`config.mk`:
```
export PLATFORM = asap7
export DESIGN_NAME = fpu_div
export DESIGN_NICKNAME = d
export VERILOG_FILES = /design/src/rtl/fpu_div_pkg.sv /design/src/rtl/fp_special_decode.sv /design/src/rtl/fpu_div.sv
export SDC_FILE = /design/constraint.sdc
export NUM_CORES = 1
export LEC_CHECK = 0
export BUFFER_PORTS_ARGS = -buffer_cell BUFx2_ASAP7_75t_R
export CELL_PAD_IN_SITES_DETAIL_PLACEMENT = 0
export CELL_PAD_IN_SITES_GLOBAL_PLACEMENT = 1
export CORE_UTILIZATION = 35
export CORNER = TC
export CTS_BUF_LIST = BUFx8_ASAP7_75t_R
export DETAILED_ROUTE_END_ITERATION = 8
export GPL_TIMING_DRIVEN = 1
export PLACE_DENSITY = 0.63
export SLEW_MARGIN = 20
export SYNTH_ARGS = -nofsm -noshare
export SYNTH_HDL_FRONTEND = slang
export SYNTH_SLANG_ARGS = --single-unit
export TNS_END_PERCENT = 1
```
`constraint.sdc`:
```
# times in ps, capacitances in fF
create_clock -name clk -period 610 [get_ports clk]
set_input_delay 30.5 -clock clk [delete_from_list [all_inputs] [get_ports clk]]
set_output_delay 30.5 -clock clk [all_outputs]
set_load 5 [all_outputs]
```
`src/rtl/fpu_div_pkg.sv`:
```
// rtl/fpu_div_pkg.sv - shared FPU constants, FSM encodings and operand class type
package fpu_div_pkg;

    localparam int          BIAS      = 127;
    localparam logic [7:0]  EXP_MAX   = 8'hFF;
    localparam logic [22:0] QNAN_MANT = 23'd1;
    localparam int          DIV_ITERS = 26;

    localparam logic [1:0] ST_IDLE  = 2'd0;
    localparam logic [1:0] ST_CLASS = 2'd1;
    localparam logic [1:0] ST_DIV   = 2'd2;
    localparam logic [1:0] ST_PACK  = 2'd3;

    typedef struct packed {
        logic is_zero;
        logic is_inf;
        logic is_nan;
    } fp_class_t;

    function automatic logic [31:0] fp_pack(input logic sign, input logic [7:0] exp,
                                            input logic [22:0] mant);
        return {sign, exp, mant};
    endfunction

endpackage

```
`src/rtl/fp_special_decode.sv`:
```
// rtl/fp_special_decode.sv - classifies two single-precision operands as zero/inf/nan
module fp_special_decode
    import fpu_div_pkg::*;
(
    input  logic [31:0] a,
    input  logic [31:0] b,
    output fp_class_t   cls_a,
    output fp_class_t   cls_b
);

    // Exponent 0 is treated as zero regardless of mantissa: denormals flush.
    always_comb begin
        cls_a.is_zero = (a[30:23] == 8'd0);
        cls_a.is_inf  = (a[30:23] == EXP_MAX) && (a[22:0] == 23'd0);
        cls_a.is_nan  = (a[30:23] == EXP_MAX) && (a[22:0] != 23'd0);
        cls_b.is_zero = (b[30:23] == 8'd0);
        cls_b.is_inf  = (b[30:23] == EXP_MAX) && (b[22:0] == 23'd0);
        cls_b.is_nan  = (b[30:23] == EXP_MAX) && (b[22:0] != 23'd0);
    end

endmodule

```
`src/rtl/fpu_div.sv`:
```
// rtl/fpu_div.sv - sequential IEEE-754 single divider, radix-2 restoring, start/busy/done
module fpu_div
    import fpu_div_pkg::*;
(
    input  logic        clk,
    input  logic        reset,
    input  logic        start,
    input  logic [31:0] A,
    input  logic [31:0] B,
    output logic [31:0] Res,
    output logic        busy,
    output logic        done
);

    logic [1:0]  state;
    logic [31:0] a_q, b_q;
    logic [24:0] rem;
    logic [25:0] quo;
    logic [4:0]  cnt;

    fp_class_t   cls_a, cls_b;
    logic        sign;
    logic        special;
    logic [31:0] special_res;
    logic [23:0] ma, mb;
    logic        rem_ge;
    logic [24:0] rem_keep;
    logic signed [9:0] e_base, e_fin;
    logic [23:0] m_rnd;
    logic [22:0] m_fin;
    logic [31:0] pack_res;

    fp_special_decode u_decode (
        .a     (a_q),
        .b     (b_q),
        .cls_a (cls_a),
        .cls_b (cls_b)
    );

    assign sign = a_q[31] ^ b_q[31];
    assign ma   = {1'b1, a_q[22:0]};
    assign mb   = {1'b1, b_q[22:0]};
    assign busy = (state != ST_IDLE);

    always_comb begin
        special     = 1'b1;
        special_res = fp_pack(sign, EXP_MAX, QNAN_MANT);
        if (cls_a.is_nan || cls_b.is_nan)
            special_res = fp_pack(sign, EXP_MAX, QNAN_MANT);
        else if (cls_a.is_zero && cls_b.is_zero)
            special_res = fp_pack(sign, EXP_MAX, QNAN_MANT);
        else if (cls_a.is_inf && cls_b.is_inf)
            special_res = fp_pack(sign, EXP_MAX, QNAN_MANT);
        else if (cls_b.is_zero || cls_a.is_inf)
            special_res = fp_pack(sign, EXP_MAX, 23'd0);
        else if (cls_a.is_zero || cls_b.is_inf)
            special_res = fp_pack(sign, 8'd0, 23'd0);
        else
            special = 1'b0;
    end

    assign rem_ge   = (rem >= {1'b0, mb});
    assign rem_keep = rem_ge ? (rem - {1'b0, mb}) : rem;

    // Q[25] set means the quotient is in [1,2); otherwise in [0.5,1) and one bit lower.
    always_comb begin
        e_base = $signed({2'b00, a_q[30:23]}) - $signed({2'b00, b_q[30:23]})
               + $signed(10'(BIAS));
        if (quo[25]) begin
            m_rnd = {1'b0, quo[24:2]} + {23'd0, quo[1]};
        end else begin
            m_rnd  = {1'b0, quo[23:1]} + {23'd0, quo[0]};
            e_base = e_base - 10'sd1;
        end
        if (m_rnd[23]) begin
            m_fin = 23'd0;
            e_fin = e_base + 10'sd1;
        end else begin
            m_fin = m_rnd[22:0];
            e_fin = e_base;
        end
        if (e_fin >= 10'sd255)
            pack_res = fp_pack(sign, EXP_MAX, 23'd0);
        else if (e_fin <= 10'sd0)
            pack_res = fp_pack(sign, 8'd0, 23'd0);
        else
            pack_res = fp_pack(sign, e_fin[7:0], m_fin);
    end

    always_ff @(posedge clk or negedge reset) begin
        if (!reset) begin
            state <= ST_IDLE;
            a_q   <= 32'd0;
            b_q   <= 32'd0;
            rem   <= 25'd0;
            quo   <= 26'd0;
            cnt   <= 5'd0;
            Res   <= 32'd0;
            done  <= 1'b0;
        end else begin
            done <= 1'b0;
            case (state)
                ST_IDLE: begin
                    if (start) begin
                        a_q   <= A;
                        b_q   <= B;
                        state <= ST_CLASS;
                    end
                end
                ST_CLASS: begin
                    if (special) begin
                        Res   <= special_res;
                        done  <= 1'b1;
                        state <= ST_IDLE;
                    end else begin
                        rem   <= {1'b0, ma};
                        quo   <= 26'd0;
                        cnt   <= 5'd0;
                        state <= ST_DIV;
                    end
                end
                ST_DIV: begin
                    quo <= {quo[24:0], rem_ge};
                    rem <= {rem_keep[23:0], 1'b0};
                    cnt <= cnt + 5'd1;
                    if (cnt == 5'(DIV_ITERS - 1))
                        state <= ST_PACK;
                end
                default: begin
                    Res   <= pack_res;
                    done  <= 1'b1;
                    state <= ST_IDLE;
                end
            endcase
        end
    end

endmodule

```
==> results of run 1 <==
-- layout make-up --
cell class,count,area [sq um]
inverter,130,5.70
tie,155,6.78
clock buffer,17,2.97
multi-input combinational,789,88.5
timing repair buffer,236,18.5
sequential,155,58.8
tap,156,4.55
fill,2371,260
clock inverter,15,2.23
-- kinds of logic after synthesis --
group	count (synthesis)
other	1
AO/OA/AOI/OAI	349
buffers and inverters	209
adder cells (fa/ha/maj)	20
XOR/XNOR	96
flip-flops	155
AND/OR/NAND/NOR	324
-- per-stage QoR --
step | total power, mW | instance area, sq um | instances
2_1_floorplan | 2.48 | 166 | 1308
3_3_place_gp | 2.70 | 175 | 1526
3_5_place_dp | 2.71 | 175 | 1526
4_1_cts | 2.96 | 187 | 1649
5_1_grt | 3.08 | 188 | 1653
6_report | 2.95 | 188 | 1653
-- worst max-delay path: cells and delay by family, from the launching register on --
| family | cells | cell delay [ps] |
|---|---|---|
| buffers and inverters | 3 | 67 |
| XOR/XNOR | 4 | 153 |
| adder cells (fa/ha/maj) | 2 | 62 |
| AND/OR/NAND/NOR | 3 | 81 |
| AO/OA/AOI/OAI | 5 | 141 |
| flip-flops | 1 | 62 |
-- layout by cell type (no fill, tap or decap), drive strengths merged, types with 17 or more instances in the layout --
| cell | Yosys | final |
|---|---|---|
| OA211 | 17 | 17 |
| AND3 | 18 | 18 |
| OR3 | 47 | 47 |
| XNOR2 | 80 | 80 |
| OA21 | 78 | 78 |
| AND4 | 23 | 23 |
| OR2 | 25 | 25 |
| NAND2 | 50 | 50 |
| BUF | 79 | 253 |
| OAI22 | 49 | 49 |
| INV | 130 | 141 |
| AO221 | 24 | 24 |
| DFFASRHQN | 155 | 155 |
| TIEHI | 1 | 155 |
| AND2 | 70 | 70 |
| OAI21 | 22 | 22 |
| AO21 | 108 | 108 |
| NOR2 | 46 | 46 |
-- worst paths after layout --
| check | to | startpoint | cells past startpoint | slack [ps] |
|---|---|---|---|---|
| setup / recovery | Res[18] | b_q[23] | 17 | 6 |
| hold / removal | b_q[13] | reset | 3 | 2 |
| setup reg to reg | Res[18] | b_q[23] | 17 | 6 |
| hold reg to reg | Res[11] | Res[11] | 1 | 56 |
| max in group asynchronous | Res[27] | reset | 4 | 478 |
| min in group clk | a_q[11] | A[11] | 4 | 11 |
-- sequential cells by signal, summed over array words and instances, names as in the netlist --
register	cells
quo	26
rem	25
b_q	32
cnt	5
done	1
a_q	32
state	2
Res	32
-- repair_timing --
| action | in CTS | in global routing |
|---|---|---|
| gates resized for setup | 0 | 3 |
| setup buffers | 0 | 2 |
| endpoints found under the setup margin | 0 | 32 |
| endpoints found under the hold margin | 102 | 28 |
| hold buffers | 91 | 1 |
-- power groups by stage --
stage / Sequential [mW] / Combinational (mW) / Clock, mW
global route: 0.670 / 2.16 / 0.252
detailed placement: 0.665 / 2.04 / 0
global placement: 0.665 / 2.04 / 0
CTS: 0.658 / 2.06 / 0.242
finish: 0.656 / 2.06 / 0.238
floorplan: 0.610 / 1.87 / 0
-- layer usage --
| metal | GRT usage (%) | up-vias | share of wire, % | wire length (um) |
|---|---|---|---|---|
| M7 | 0 | - | 0 | 0 |
| M6 | 0 | 0 | 0 | 0 |
| M5 | 1.52 | 0 | 1.9 | 67 |
| M4 | 2.15 | 66 | 6.3 | 225 |
| M3 | 17.4 | 480 | 52 | 1850 |
| M2 | 18.7 | 6602 | 40 | 1450 |
| M1 | - | 4502 | - | - |
==> flow_metrics.env, run 1 <==
export IMPL_cts_sinks=155
export IMPL_seqPwrFrac_pct=22.2
export IMPL_timing_fmax_mhz=1660
export IMPL_post_synth_xor_area_fraction_pct=9.67
export IMPL_yosysSeqAreaShare_pct=36.9
export IMPL_synth_top_cell_by_area="DFFASRHQNx1"
export IMPL_fin_nets=1555
export IMPL_status="finished, final reports clean"
export IMPL_num_antenna_cells=0
export IMPL_die_area_sq_um=544
export IMPL_power_internal_mw=1.67
export IMPL_worstPathMaxFanout=20
export IMPL_powerDensity_nw_per_um2=15700
export IMPL_wl_um=3600
export IMPL_worstHoldPathType="in -> async"
export IMPL_num_vias=11650
export IMPL_wl_per_cell_um=2.18
export IMPL_cp_slowest_cell="DFFASRHQNx1"
export IMPL_htree_levels=4
export IMPL_dp_hpwl_um=2720
export IMPL_rsz0062_at_grt="true"
export IMPL_synth_most_common_cell="DFFASRHQNx1"
export IMPL_final_hold_violation_count=0
export IMPL_path_clk_slew_ps=20
export IMPL_cts_tree="done"
export IMPL_ant_nets=0
export IMPL_synth_compound_area_share_pct=25.0
export IMPL_setup_ws_ps=6.24
export IMPL_die_h_um=23.3
export IMPL_synthSimpleGateAreaFrac_pct=19.1
export IMPL_synth_adder_area_share_pct=1.83
export IMPL_period_needed_ps=604
export IMPL_yosysWarnings=1
export IMPL_ir_worst_vdd_mv=4.55
export IMPL_synth_area_top_cells="DFFASRHQNx1 (37%), XNOR2x2 (8.1%), AO21x1 (5.8%)"
export IMPL_cts_root_buf="BUFx8"
export IMPL_arrival_ps=648
export IMPL_drv_slew=0
export IMPL_drtIter0Drc=261
export IMPL_area_growth_pct=18.1
export IMPL_initial_core_util_pct=35.5
export IMPL_rows=78
export IMPL_crit_chain="INVx1 > NAND2x1 > FAx1 > INVx1 > FAx1 > XNOR2x2 > XNOR2x2 > XNOR2x2 > AO221x1 > AO21x2 > AOI21x1 > AND4x1 > XNOR2x2 > OA21x2 > OR3x1 > BUFx6f > OAI22x1"
export IMPL_drive_gt1_share_pct=39.4
export IMPL_combinationalPowerShare_pct=69.7
export IMPL_grt_pass1_wl_um=5660
export IMPL_setup_viol=0
export IMPL_critPathMostFrequentCell="XNOR2x2"
export IMPL_pin_count=101
export IMPL_start_kind="flop"
export IMPL_crit_type="reg -> reg"
export IMPL_fp_dieW_um=23.3
export IMPL_clk_latency_ps=71
export IMPL_vias_per_cell=7.05
export IMPL_critPathMaxStageDelay_ps=62
export IMPL_synth_area_per_cell_sq_um=0.138
export IMPL_ys_flop_type="DFFASRHQNx1"
export IMPL_grt_pass1_vias=10952
export IMPL_hold_slack_ps=1.87
export IMPL_synth_top_area_share_pct=36.9
export IMPL_p_sw_share_pct=43.4
export IMPL_clkPwrFrac_pct=8.0
export IMPL_core_area_sq_um=448
export IMPL_clockBufferDepth=2
export IMPL_dr_pass1_iters=5
export IMPL_numCtsBuffers=17
export IMPL_grt_usage_pct=8.19
export IMPL_max_slew_margin_pct=35.8
export IMPL_synth_common_cells="DFFASRHQNx1 (155), INVx1 (130), AO21x1 (106)"
export IMPL_yosys_register_bits=155
export IMPL_post_route_period_util_pct=99.0
export IMPL_ys_async_sr_fraction_pct=100
export IMPL_synthDistinctLibCells=40
export IMPL_place_ws_ps=15.5
export IMPL_grt_start_max_net_pins=86
export IMPL_utilization_pct=42.0
export IMPL_synth_comb_area_leader="compound AO/OA/AOI/OAI gates"
export IMPL_endpoint_kind="flop"
export IMPL_p_sw_mw=1.28
export IMPL_required_ps=654
export IMPL_max_slew_worst_pin_slew_ps=205
export IMPL_clock_skew_ps=7.43
export IMPL_syn_inst=1154
export IMPL_remaining_drc_errors=0
export IMPL_grt_ovfl_total=0
export IMPL_routabilityCongestion=0.560
export IMPL_p_leak_nw=132
export IMPL_fin_setup_tns_ps=0
export IMPL_drv_cap=0
export IMPL_synthesis_area_sq_um=159
export IMPL_io_buffers=100
No activity file was read; power rests on OpenSTA's default activity.
==> run 2: changes to the inputs <==
--- a/config.mk
+++ b/config.mk
@@ -13,7 +13,7 @@
 export CTS_BUF_LIST = BUFx8_ASAP7_75t_R
 export DETAILED_ROUTE_END_ITERATION = 8
 export GPL_TIMING_DRIVEN = 1
-export PLACE_DENSITY = 0.63
+export PLACE_DENSITY = 0.69
 export SLEW_MARGIN = 20
 export SYNTH_ARGS = -nofsm -noshare
 export SYNTH_HDL_FRONTEND = slang
==> run 2 against run 1 <==
Effect of this change:
- power up 0.40%
- setup slack better by 4.9 ps
- die area did not move
- clock power grew 7%
==> flow_metrics.env, run 2 (synthesized netlist as in run 1, its figures left out) <==
export IMPL_pin_count=101
export IMPL_routabilityCongestion=0.575
export IMPL_ant_nets=0
export IMPL_seq_area_sq_um=58.8
export IMPL_fin_cells=1653
export IMPL_drt_m2_wl_um=1430
export IMPL_dr_pass1_iters=4
export IMPL_utilization_pct=42.1
export IMPL_fin_nets=1555
export IMPL_setup_viol=0
export IMPL_die_h_um=23.3
export IMPL_worstHoldPathType="in -> async"
export IMPL_clk_latency_ps=70
export IMPL_multi_input_comb_area_sq_um=88.5
export IMPL_ir_worst_vdd_mv=4.87
export IMPL_fill_cells=2319
export IMPL_final_hold_violation_count=0
export IMPL_p_leak_nw=132
export IMPL_num_antenna_cells=0
export IMPL_final_cell_mix="BUFx2 (190), DFFASRHQNx1 (155), TIEHIx1 (155), INVx1 (129), AO21x1 (105)"
export IMPL_area_growth_pct=18.5
export IMPL_critPathMaxStageDelay_ps=63
export IMPL_setup_ws_ps=11.1
export IMPL_cts_sinks=155
export IMPL_arrival_ps=642
export IMPL_clockBufferDepth=2
export IMPL_rsz0062_at_grt="true"
export IMPL_drv_slew=0
export IMPL_max_slew_worst_pin_slew_ps=224
export IMPL_cts_tree="done"
export IMPL_fp_dieW_um=23.3
export IMPL_reg_largest_list="Res (32), a_q (32), b_q (32)"
export IMPL_path_depth=17
export IMPL_status="finished, final reports clean"
export IMPL_drv_cap=0
export IMPL_cp_slowest_cell="DFFASRHQNx1"
export IMPL_post_route_period_util_pct=98.2
export IMPL_dp_cells=1527
export IMPL_rows=78
export IMPL_drive_gt1_share_pct=39.4
export IMPL_htree_levels=4
export IMPL_place_ws_ps=2.87
export IMPL_m4_length_um=223
export IMPL_cp_num_buf_inv=3
export IMPL_io_buffers=100
export IMPL_reg2regPathDepth=17
export IMPL_crit_chain="INVx1 > NAND2x1 > FAx1 > INVx1 > FAx1 > XNOR2x2 > XNOR2x2 > XNOR2x2 > AO221x1 > AO21x2 > AOI21x1 > AND4x1 > XNOR2x2 > OA21x2 > OR3x1 > BUFx6f > OAI22x1"
export IMPL_cts_root_buf="BUFx8"
export IMPL_die_area_sq_um=544
export IMPL_remaining_drc_errors=0
export IMPL_fin_total_pwr_mw=2.97
export IMPL_r2r_slack_ps=11
export IMPL_vias_per_cell=7.06
export IMPL_start_kind="flop"
export IMPL_grt_ovfl_total=0
export IMPL_required_ps=653
export IMPL_critPathMostFrequentCell="XNOR2x2"
export IMPL_drtIter0Drc=187
export IMPL_clock_skew_ps=7.68
export IMPL_dp_hpwl_um=2620
export IMPL_wl_per_cell_um=2.13
export IMPL_initial_core_util_pct=35.5
export IMPL_wl_um=3520
export IMPL_endpoint_kind="flop"
export IMPL_worstPathMaxFanout=20
export IMPL_period_needed_ps=599
export IMPL_mostFrequentLayoutCell="BUFx2"
export IMPL_grt_start_max_net_pins=90
export IMPL_wl_m3_um=1790
export IMPL_max_slew_margin_pct=29.9
export IMPL_core_area_sq_um=448
export IMPL_numCtsBuffers=17
export IMPL_crit_family="XOR/XNOR gates"
export IMPL_grt_pass1_vias=10750
export IMPL_path_clk_slew_ps=20
export IMPL_timing_fmax_mhz=1670
export IMPL_r2r_start="b_q[23]"
export IMPL_grt_usage_pct=7.99
export IMPL_r2r_end="Res[16]"
export IMPL_grt_pass1_wl_um=5550
export IMPL_powerDensity_nw_per_um2=15700
export IMPL_crit_type="reg -> reg"
export IMPL_num_vias=11665
==> run 2: area by class of cell <==
| class | instances | area share (%) |
|---|---|---|
| multi-input combinational | 789 | 46.9 |
| sequential | 155 | 31.1 |
| timing repair buffer | 236 | 9.61 |
| tie | 155 | 3.59 |
| inverter | 130 | 3.02 |
| tap | 156 | 2.41 |
| clock inverter | 15 | 1.73 |
| clock buffer | 17 | 1.58 |
==> run 2: per-stage QoR <==
step	TNS (ps)	cell area [sq um]	hold slack (ps)
2_1_floorplan	0	166	9.34
3_3_place_gp	0	175	55.0
3_5_place_dp	0	175	55.3
4_1_cts	0	188	0.568
5_1_grt	-138	189	3.51
6_report	0	189	4.99
==> run 2: power by group <==
part | leakage [nW] | total, mW | switching, mW | internal [mW]
Combinational | 99.7 | 2.06 | 0.976 | 1.08
Clock | 6.38 | 0.255 | 0.143 | 0.113
Sequential | 25.5 | 0.653 | 0.170 | 0.483
Total | 132 | 2.97 | 1.29 | 1.68
==> run 2: how the worst max path moves through the flow <==
stage | end | from | slack, ps
floorplan | rem[1] | rem[0] | 7
finish | Res[16] | b_q[23] | 11
detailed placement | Res[16] | b_q[23] | 3
global placement | Res[22] | b_q[23] | 9
global route | Res[16] | b_q[23] | -10
CTS | Res[16] | b_q[23] | 7
==> run 2: metal layers <==
layer | share of wire [%] | track usage (%) | vias up
M7 | 0 | 0 | -
M6 | 0 | 0 | 0
M5 | 2.2 | 1.84 | 0
M4 | 6.3 | 1.82 | 71
M3 | 51 | 16.7 | 476
M2 | 41 | 18.5 | 6616
M1 | - | - | 4502
==> run 2: what timing repair did <==
action                     CTS  global route
hold buffers                90             1
resized for setup            1             1
setup buffers                2             1
cloned                       0             0
hold endpoints to repair    84             1
setup endpoints to repair   15            32
pin swaps                    2             2
